[config.mk]
export PLATFORM = ihp-sg13g2
export DESIGN_NAME = pc_sequencer
export DESIGN_NICKNAME = d
export VERILOG_FILES = /design/src/rtl/pc_sequencer.sv
export SDC_FILE = /design/constraint.sdc
export NUM_CORES = 1
export LEC_CHECK = 0
export ABC_AREA = 1
export BUFFER_PORTS_ARGS = -buffer_cell sg13g2_buf_4
export CORE_MARGIN = 20
export CORE_UTILIZATION = 46
export CTS_CLUSTER_DIAMETER = 100
export DETAILED_ROUTE_END_ITERATION = 10
export PLACE_DENSITY = 0.78
export SETUP_SLACK_MARGIN = 0.5
export SYNTH_ARGS = -nofsm -noshare
export SYNTH_HDL_FRONTEND = slang
export SYNTH_SLANG_ARGS = --single-unit
[constraint.sdc]
create_clock -name clk -period 4.2 [get_ports clk]
set_input_delay 1.26 -clock clk [delete_from_list [all_inputs] [get_ports clk]]
set_output_delay 1.26 -clock clk [all_outputs]
set_load 0.03 [all_outputs]
[src/rtl/pc_sequencer.sv]
// pc_sequencer
//   Holds the architectural PC, supplies pc+4 to the branch addressor and
//   applies a taken branch/jump target after exactly one delay-slot
//   instruction. Stalls on memory waitrequest, halts when a taken target
//   equal to HALT_ADDR retires its delay slot, and flags misaligned targets.
//
// Ports:
//   clk          rising-edge clock
//   rst_n        synchronous active-low reset (wins over everything)
//   stall        hold all state this cycle
//   branch_taken current instruction is a taken branch/jump
//   branch_addr  branch/jump target, valid with branch_taken
//   pc           address of the current instruction
//   pcnext       pc + 4 (combinational, wraps)
//   delay_slot   current instruction is a delay-slot instruction
//   active       1 while running, 0 once halted
//   addr_error   sticky misaligned-target flag
module pc_sequencer #(
    parameter logic [31:0] RESET_VECTOR = 32'hBFC00000,
    parameter logic [31:0] HALT_ADDR    = 32'h00000000
) (
    input  logic        clk,
    input  logic        rst_n,
    input  logic        stall,
    input  logic        branch_taken,
    input  logic [31:0] branch_addr,
    output logic [31:0] pc,
    output logic [31:0] pcnext,
    output logic        delay_slot,
    output logic        active,
    output logic        addr_error
);

    typedef enum logic [1:0] {
        S_RUN    = 2'd0,
        S_DELAY  = 2'd1,
        S_HALTED = 2'd2
    } state_t;

    state_t      state_q;
    logic [31:0] pc_q;
    logic [31:0] target_q;
    logic        delay_slot_q;
    logic        active_q;
    logic        addr_error_q;

    logic [31:0] pc_inc_d;
    logic        advance_d;

    assign pc_inc_d  = pc_q + 32'd4;
    // HALTED is a dead end until reset, so it never advances.
    assign advance_d = !stall && (state_q != S_HALTED);

    always_ff @(posedge clk) begin
        if (!rst_n) begin
            state_q      <= S_RUN;
            pc_q         <= RESET_VECTOR;
            target_q     <= 32'd0;
            delay_slot_q <= 1'b0;
            active_q     <= 1'b1;
            addr_error_q <= 1'b0;
        end else if (advance_d) begin
            case (state_q)
                S_RUN: begin
                    if (branch_taken) begin
                        if (branch_addr[1:0] != 2'b00) begin
                            // Misaligned target: stop with pc pointing at the
                            // offending branch.
                            addr_error_q <= 1'b1;
                            active_q     <= 1'b0;
                            state_q      <= S_HALTED;
                        end else begin
                            target_q     <= branch_addr;
                            pc_q         <= pc_inc_d;
                            delay_slot_q <= 1'b1;
                            state_q      <= S_DELAY;
                        end
                    end else begin
                        pc_q <= pc_inc_d;
                    end
                end
                S_DELAY: begin
                    // A branch sitting in the delay slot is ignored; the
                    // first target always wins.
                    delay_slot_q <= 1'b0;
                    pc_q         <= target_q;
                    if (target_q == HALT_ADDR) begin
                        active_q <= 1'b0;
                        state_q  <= S_HALTED;
                    end else begin
                        state_q  <= S_RUN;
                    end
                end
                default: state_q <= S_HALTED;
            endcase
        end
    end

    assign pc         = pc_q;
    assign pcnext     = pc_inc_d;
    assign delay_slot = delay_slot_q;
    assign active     = active_q;
    assign addr_error = addr_error_q;

endmodule
==> impl_metrics.ini, run 1 <==
[global_routing]
grt_pass1_wl_mm = 25.4
grt_max_degree = 17
overflow = 0
grt_pass1_vias = 3755
antenna_found_initial = 0
grt_use_total_pct = 8.83

[route]
postRouteAntennaNets = 0
drcViolationCount = 0
wl_metal3_mm = 7.51
drt-initial-drc-count = 333
dr_total_vias = 4103
metal2_length_mm = 9.69
drt_pass1_iterations = 4
wirelength_mm = 18.5
vias_per_cell = 5.56
wl_per_cell_um = 25.0
wl_metal4_mm = 1.26

[critical_path]
max_stage_delay_ns = 0.21
critPathTopFamily = simple AND/OR/NAND/NOR gates
crit_top_cell = nor3_2
slowest_stage = dfrbpq_2
required_ns = 2.94
path_buf_inv = 6
crit_path_max_fanout = 3
end_kind = output port
start_kind = flip-flop
cp.arrival_ns = 2.55
path_cells = inv_4 -> nor3_2 -> nand4_1 -> buf_1 -> nor3_2 -> nand4_1 -> buf_2 -> nor3_2 -> nand4_1 -> buf_2 -> nor3_2 -> nand3_1 -> buf_2 -> nor4_2 -> nand2_1 -> nand2_2 -> nand2_2 -> buf_8
critPathKind = reg -> out

[cts]
cts_tree = done
cts_made_buffers = 17
cts_root_buf = buf_4
numClockSinks = 69
clockBufferDepth = 2
htreeDepth = 4
cts_hold_buf = 0
clock_latency_ns = 0.34
cts.reportedPaths.clkPinSlew_ns = 0.03

[power_and_ir_drop]
p_per_area_nw_per_um2 = 178
ir_drop_mv = 2.22
fin_total_pwr_mw = 1.76
p_leak_nw = 299

[outcome]
violations = max-fanout violations
status = finished, violations left

[synth]
synth_commonest_cells = a21oi_1 (95), dfrbpq_1 (69), inv_1 (61)
avgSynthCellArea_um2 = 14.9
yosys_warnings = 1
synth-main-ff-cell = dfrbpq_1
synth_top_area_share_pct = 51.3
ys_seq_area_share_pct = 51.3
synthDistinctLibCells = 25
synth_area_um2 = 6600
synth-simple-area-share_pct = 14.2
synth_area_leader_cell = dfrbpq_1
synthTopCellsByArea = dfrbpq_1 (51%), a21oi_1 (13%), o21ai_1 (8.0%), nand2_1 (5.3%), inv_1 (5.0%)
synth_xor_area_share_pct = 3.52
synthCells = 444
synth-seq-cells = 69
synthMuxAreaShare_pct = 0
synth_comb_area_leader = compound AO/OA/AOI/OAI gates
synth_most_common_cell = a21oi_1
synth_compound_area_share_pct = 22.8

[layout]
diodes = 0
layout.nets = 765
fin_cells = 738
finalCoreUtilization_pct = 73.0
drive_gt1_share_pct = 21.3
area_growth_syn_to_layout_pct = 50.0

[floorplan]
core_region_area_um2 = 13600
dieWidth_um = 160
dieArea_um2 = 25500
pin_count = 103
initial_core_util_pct = 48.7
taps = 0
die_h_um = 160
core.rowCount = 30

[place]
port-buffer-count = 102
dp_hpwl_mm = 12.4
routabilityCongestion = 0.526
dp_cells = 623

[timing]
setup_viol = 0
fin_skew_ns = 0.0102
drv_slew = 0
drv_fanout = 1
worst_pin_slew_ns = 0.333
rsz0062_at_grt = true
fmax_ghz = 0.262
slew_headroom_pct = 86.7
hold_viol = 0
tns_ns = 0
period_needed_ns = 3.81
period_share_pct = 90.8

[job]
max-cap-violations = 0

[worst_hold_path]
holdCritPathClass = reg -> reg
[power by group]
part | internal, mW | switching (mW)
clock | 0.295 | 0.196
combinational | 0.121 | 0.180
sequential | 0.946 | 0.0246
total | 1.36 | 0.400
[layer usage]
metal / vias to the layer above / share of wire, % / global-route usage (%)
Metal5: - / 0 / 0
Metal4: 0 / 6.8 / 0.194
Metal3: 199 / 41 / 13.5
Metal2: 1851 / 53 / 22.7
Metal1: 2053 / - / -
[registers in the layout (all words and copies together) (netlist names)]
signal and flops:
target_q 32, addr_error 1, pc 32, delay_slot 1
state_q 2, active 1
[path summary, 6_finish.rpt]
kind	startpoint	end	slack (ns)	cells after the start
setup / recovery	pc[4]$_SDFFE_PN0P_	pcnext[31]	0.39	18
hold / removal	pc[0]$_SDFFE_PN0P_	pc[0]$_SDFFE_PN0P_	0.31	2
setup reg to reg	pc[4]$_SDFFE_PN0P_	pc[26]$_SDFFE_PN1P_	0.40	40
hold reg to reg	pc[0]$_SDFFE_PN0P_	pc[0]$_SDFFE_PN0P_	0.31	2
[cell type report]
| cell class | count | area, um2 |
|---|---|---|
| fill | 625 | 3660 |
| sequential | 69 | 3390 |
| multi-input combinational | 285 | 2730 |
| timing repair buffer | 225 | 2470 |
| tie | 69 | 501 |
| clock buffer | 17 | 392 |
| inverter | 62 | 347 |
| clock inverter | 11 | 59.9 |
[cell families after synthesis]
group                     Yosys count
and+or+nand+nor                   108
DFF                                69
xor gates and xnor gates           16
buffers and inverters              89
AOI/OAI and AO/OA                 161
other                               1
[repair_timing]
action | CTS | global route
endpoints found under the setup margin | 10 | 16
setup buffers | 43 | 44
gates resized for setup | 6 | 29
pin swaps | 10 | 17
[cells in the final DEF (no fill, tap or decap), drive strengths merged, types with 6 or more instances in the layout]
cell type  count
buf          242
a21oi         95
inv           73
tiehi         69
dfrbpq        69
o21ai         58
nand2         50
nor2          14
xnor2         10
nand4          9
nor3           9
nand3          7
a221oi         7
nor2b          7
xor2           6
[through the flow]
step,setup slack [ns],hold slack [ns],cell area [um2]
after floorplan,0.545,0.271,7090
after global placement,0.397,0.292,8630
after detailed placement,0.222,0.300,8630
after CTS,0.469,0.310,9430
after global routing,0.157,0.325,9890
final,0.388,0.308,9890
[worst register-to-register path: cells and delay by family (launching register included)]
family          cells  stage delay (ns)
compound gates      2             0.19
buf+inv            28             2.12
flops               1             0.21
simple gates       10             1.15
Note: power is estimated with default switching activity, not from simulation.
==> run 2: changes to the inputs <==
- CORE_MARGIN: 20 -> 30
==> run 2 against run 1 <==
Compared with the run above:
- the flow still finishes with violations (max-fanout violations)
- final cell count grew 0.81%
- register-to-register slack got worse by 0.30 ns
- non-clock buffer count rose by 6
- count of clock-buffer cells in the layout stayed put
- combinational power down 2%
- die area increased by 27%
- worst setup slack worse by 0.29 ns
- wire length up 2.1%
- clock power shrank 1%
- sequential share of layout area fell by 0.11 points
- largest power group unchanged
- highest routed layer is now Metal5
==> impl_metrics.ini, run 2 (synthesized netlist as in run 1, its figures left out) <==
[timing]
drv_fanout = 1
setup_viol = 0
tns_ns = 0
period_share_pct = 97.6
fmax_ghz = 0.244
hold_viol = 0
slew_headroom_pct = 90.2
fin_skew_ns = 0.00418
worst_pin_slew_ns = 0.246
drv_slew = 0
period_needed_ns = 4.10
rsz0062_at_grt = true

[cts]
cts.reportedPaths.clkPinSlew_ns = 0.04
numClockSinks = 69
clockBufferDepth = 2
clock_latency_ns = 0.33
cts_made_buffers = 17
htreeDepth = 4
cts_root_buf = buf_4
cts_tree = done
cts_hold_buf = 0

[route]
wl_per_cell_um = 25.3
vias_per_cell = 5.53
metal2_length_mm = 9.30
wirelength_mm = 18.9
drcViolationCount = 0
wl_metal3_mm = 8.24
drt-initial-drc-count = 304
drt_pass1_iterations = 4
dr_total_vias = 4118
postRouteAntennaNets = 0
wl_metal4_mm = 1.32

[place]
port-buffer-count = 102
place_area_um2 = 8630
dp_hpwl_mm = 12.9
routabilityCongestion = 0.549
dp_cells = 623

[power_and_ir_drop]
pwr-share-clk_pct = 27.7
seq_power_share_pct = 55.4
swShare_pct = 22.3
cell_internal_pwr_mw = 1.36
ir_drop_mv = 4.75
p_leak_nw = 331
switching_power_mw = 0.391
pwr-share-comb_pct = 16.9
fin_total_pwr_mw = 1.75
p_per_area_nw_per_um2 = 176

[global_routing]
grt_use_total_pct = 7.25
grt_max_degree = 17
grt_pass1_wl_mm = 25.9
grt_pass1_vias = 3932
antenna_found_initial = 0
overflow = 0

[critical_path]
start_kind = flip-flop
crit_top_cell = buf_1
cp.arrival_ns = 4.31
end_kind = flip-flop
crit_path_max_fanout = 3
slowest_stage = dfrbpq_2
max_stage_delay_ns = 0.21
critPathKind = reg -> reg
required_ns = 4.41

[layout]
layout.nets = 771
final_common_cell = buf_1
area_growth_syn_to_layout_pct = 50.5
layout_common_cells = buf_1 (113), buf_4 (98), a21oi_1 (95), inv_1 (71), tiehi (69)
finalInstanceArea_um2 = 9920
diodes = 0
drive_gt1_share_pct = 21.2
fin_cells = 744

[outcome]
violations = max-fanout violations
status = finished, violations left

[floorplan]
dieArea_um2 = 32300
die_h_um = 180
dieWidth_um = 180
taps = 0
core_region_area_um2 = 13900
pin_count = 103
core.rowCount = 31
initial_core_util_pct = 47.3

[worst_hold_path]
holdCritPathClass = reg -> reg

[job]
max-cap-violations = 0
-- run 2: cell count changes in the layout (fill, tap and decap cells not counted) --
cell | before | now
buf_2 | 8 | 14
buf_8 | 24 | 23
nand2_2 | 9 | 7
nor2b_1 | 2 | 3
a21oi_2 | 1 | 0
nor2b_2 | 5 | 4
inv_4 | 1 | 2
inv_2 | 2 | 0
nand2_1 | 41 | 43
a21oi_1 | 94 | 95
inv_1 | 70 | 71
buf_4 | 97 | 98
-- run 2: final timing paths --
| check | startpoint | to | slack, ns | cells past startpoint |
|---|---|---|---|---|
| setup reg to reg | pc[4]$_SDFFE_PN0P_ | pc[31]$_SDFFE_PN1P_ | 0.10 | 42 |
| hold reg to reg | target_q[1]$_SDFFE_PN0P_ | target_q[1]$_SDFFE_PN0P_ | 0.30 | 2 |
| setup / recovery | pc[4]$_SDFFE_PN0P_ | pc[31]$_SDFFE_PN1P_ | 0.10 | 42 |
| hold / removal | target_q[1]$_SDFFE_PN0P_ | target_q[1]$_SDFFE_PN0P_ | 0.30 | 2 |
-- run 2: metal layers --
metal | track usage (%) | share of wire, % | vias up
Metal5 | 0 | 0.037 | -
Metal4 | 0.309 | 7.0 | 4
Metal3 | 11.9 | 44 | 202
Metal2 | 17.4 | 49 | 1839
Metal1 | - | - | 2073
-- run 2: area by class of cell --
cell class              instances  area [um2]
clock inverters                11        59.9
repair buffers                231        2520
inverters                      62         348
clock buffers                  17         392
multi-input cells             285        2710
flip-flops and latches         69        3390
fillers                       619        4030
tie cells                      69         501
-- run 2: what timing repair did --
action	in CTS	in global routing
gates resized for setup	17	20
pin swaps	13	14
setup endpoints to repair	11	14
setup buffers	58	35
-- run 2: worst max-delay path: cells and delay by family, from the launching register on --
kind / cells / cell delay (ns)
buffers and inverters: 29 / 2.18
AND/OR/NAND/NOR: 13 / 1.58
flip-flops: 1 / 0.21
-- run 2: through the flow --
step | utilization (%) | hold slack, ns | setup slack [ns]
2_1_floorplan | - | 0.271 | 0.545
3_3_place_gp | 61.9 | 0.290 | 0.406
3_5_place_dp | 61.9 | 0.294 | 0.218
4_1_cts | 68.8 | 0.305 | 0.433
5_1_grt | 71.1 | 0.327 | -0.134
6_report | 71.1 | 0.302 | 0.102
-- run 2: power groups by stage --
stage	Combinational [mW]	Clock, mW	Sequential [mW]
3_3_place_gp	0.266	0	0.975
5_1_grt	0.322	0.523	0.972
4_1_cts	0.278	0.493	0.968
6_report	0.295	0.485	0.970
3_5_place_dp	0.269	0	0.977
2_1_floorplan	0.133	0	0.993
==> run 3: changes to the inputs <==
--- a/config.mk
+++ b/config.mk
@@ -13,4 +13,5 @@
 export DETAILED_ROUTE_END_ITERATION = 10
 export PLACE_DENSITY = 0.78
+export REMOVE_ABC_BUFFERS = 1
 export SETUP_SLACK_MARGIN = 0.5
 export SYNTH_ARGS = -nofsm -noshare
==> constraint.sdc (replaced) <==
create_clock -name clk -period 4.2 [get_ports clk]
set_input_delay 0.21 -clock clk [delete_from_list [all_inputs] [get_ports clk]]
set_output_delay 0.21 -clock clk [all_outputs]
set_load 0.03 [all_outputs]
==> run 3 against run 2 <==
Compared with the run above:
- the run still ends with max-fanout violations unresolved
- global-route usage shrank 0.67 points
- critical path type is now reg -> out
- worst setup slack gained 0.77 ns
- largest cell class unchanged
- highest routed layer is now Metal4
- die area is the same
- largest power group unchanged
- final cell count shrank 12%
==> impl_metrics.ini, run 3 (synthesized netlist as in run 1, its figures left out) <==
[critical_path]
r2r_end = pc[29]$_SDFFE_PN1P_
crit_top_cell = nor3_2
end_kind = output port
path_cells = nand2_2 -> nor3_2 -> nand4_1 -> nor3_2 -> nand4_1 -> nor3_2 -> nand4_1 -> buf_2 -> nor3_2 -> nand3_1 -> nor3_2 -> nand3_1 -> nand2b_1 -> nand2_1 -> inv_1 -> buf_4
cp.arrival_ns = 3.12
max_stage_delay_ns = 0.28
critPathKind = reg -> out
ff2ff_setup_slack_ns = 1.29
crit_path_max_fanout = 6
regToRegStartpoint = pc[2]$_SDFFE_PN0P_
rr_worst_depth = 17
required_ns = 3.99
start_kind = flip-flop
slowest_stage = nand4_1

[layout]
diodes = 0
finalCoreUtilization_pct = 65.2
layout.nets = 680
final_common_cell = buf_4
layout_common_cells = buf_4 (103), a21oi_1 (95), inv_1 (72), dfrbpq_1 (69), tiehi (69)
area_growth_syn_to_layout_pct = 38.0
drive_gt1_share_pct = 19.6

[cts]
cts_hold_buf = 0
clock_latency_ns = 0.33
clockBufferDepth = 2
cts_root_buf = buf_4
cts.repair.resized = 0
cts_tree = done
cts_made_buffers = 17
cts.reportedPaths.clkPinSlew_ns = 0.03
numClockSinks = 69
htreeDepth = 4
cts_setup_buffers = 0

[route]
postRouteAntennaNets = 0
drt-initial-drc-count = 172
wirelength_mm = 15.6
vias_per_cell = 5.31
dr_total_vias = 3465
drcViolationCount = 0
drt_pass1_iterations = 4
wl_per_cell_um = 23.9

[timing]
fmax_ghz = 0.301
tns_ns = 0
setup_viol = 0
worst_pin_slew_ns = 0.333
slew_headroom_pct = 86.7
hold_viol = 0
period_needed_ns = 3.33
fin_skew_ns = 0.00502
period_share_pct = 79.2
drv_fanout = 1
drv_slew = 0
rsz0062_at_grt = false

[place]
dp_hpwl_mm = 13.0
port-buffer-count = 102
routabilityCongestion = 0.536

[floorplan]
pin_count = 103
taps = 0
core_region_area_um2 = 13900
core.rowCount = 31
die_h_um = 180
initial_core_util_pct = 47.3
dieArea_um2 = 32300
dieWidth_um = 180

[power_and_ir_drop]
p_leak_nw = 358
fin_total_pwr_mw = 1.72
p_per_area_nw_per_um2 = 189
ir_drop_mv = 5.87

[global_routing]
grt_pass1_wl_mm = 23.7
overflow = 0
grt_max_degree = 17
antenna_found_initial = 0
grt_pass1_vias = 3511
grt_use_total_pct = 6.58

[job]
max-cap-violations = 0

[worst_hold_path]
hold_depth = 3
holdPathEnd = target_q[7]$_SDFFE_PN0P_
hp-start = branch_addr[7]
holdCritPathClass = in -> reg

[outcome]
status = finished, violations left
violations = max-fanout violations
[run 3: cell types whose count changed in the layout (fill, tap and decap cells not counted), moves of 2 or more]
cell,change
buf_1,-76
buf_2,-13
buf_8,-7
buf_4,+5
nand2_1,+5
nand2_2,-5
dfrbpq_1,+4
dfrbpq_2,-4
nor2b_1,+4
nor2b_2,-4
inv_4,-2
[run 3: how the worst max path moves through the flow]
stage / from / endpoint / slack, ns / cells past startpoint
finish: pc[2]$_SDFFE_PN0P_ / pcnext[29] / 0.87 / 16
global route: pc[2]$_SDFFE_PN0P_ / pcnext[29] / 0.55 / 16
CTS: pc[2]$_SDFFE_PN0P_ / pcnext[29] / 0.75 / 15
detailed placement: pc[2]$_SDFFE_PN0P_ / pcnext[29] / 1.12 / 15
global placement: pc[2]$_SDFFE_PN0P_ / pcnext[29] / 1.29 / 15
floorplan: state_q[0]$_SDFFE_PN0P_ / target_q[12]$_SDFFE_PN0P_ / 1.46 / 6
[run 3: final cells by class]
cell class | instances | area [um2]
Clock buffer | 17 | 392
Clock inverter | 11 | 59.9
Fill cell | 736 | 4850
Inverter | 62 | 339
Multi-Input combinational cell | 285 | 2670
Sequential cell | 69 | 3380
Tie cell | 69 | 501
Timing Repair Buffer | 140 | 1760
[run 3: metrics by stage]
step                      hold slack, ns  cell area (um2)  std cells  worst slack, ns
after detailed placement           0.299             8630        622             1.12
after CTS                         0.0313             9080        650            0.754
after floorplan                    0.271             6890        485             1.46
after global placement             0.292             8630        622             1.29
after global routing              0.0230             9100        653            0.554
final                             0.0403             9100        653            0.873
[run 3: routing by layer]
layer	GRT usage (%)	up-vias	wire [um]
Metal4	0.112	0	280
Metal2	17.5	1520	8860
Metal1	-	1885	-
Metal5	0	-	0
Metal3	9.59	60	6470
[run 3: report_power, final]
| part | internal [mW] | switching (mW) |
|---|---|---|
| combinational | 0.106 | 0.161 |
| sequential | 0.945 | 0.0241 |
| clock | 0.295 | 0.189 |
| total | 1.35 | 0.374 |
[run 3: worst max-delay path: cells and delay by family, from the launching register on]
| family | cells | cell delay (ns) |
|---|---|---|
| AND/OR/NAND/NOR | 13 | 2.26 |
| buffers and inverters | 3 | 0.28 |
| flip-flops | 1 | 0.26 |
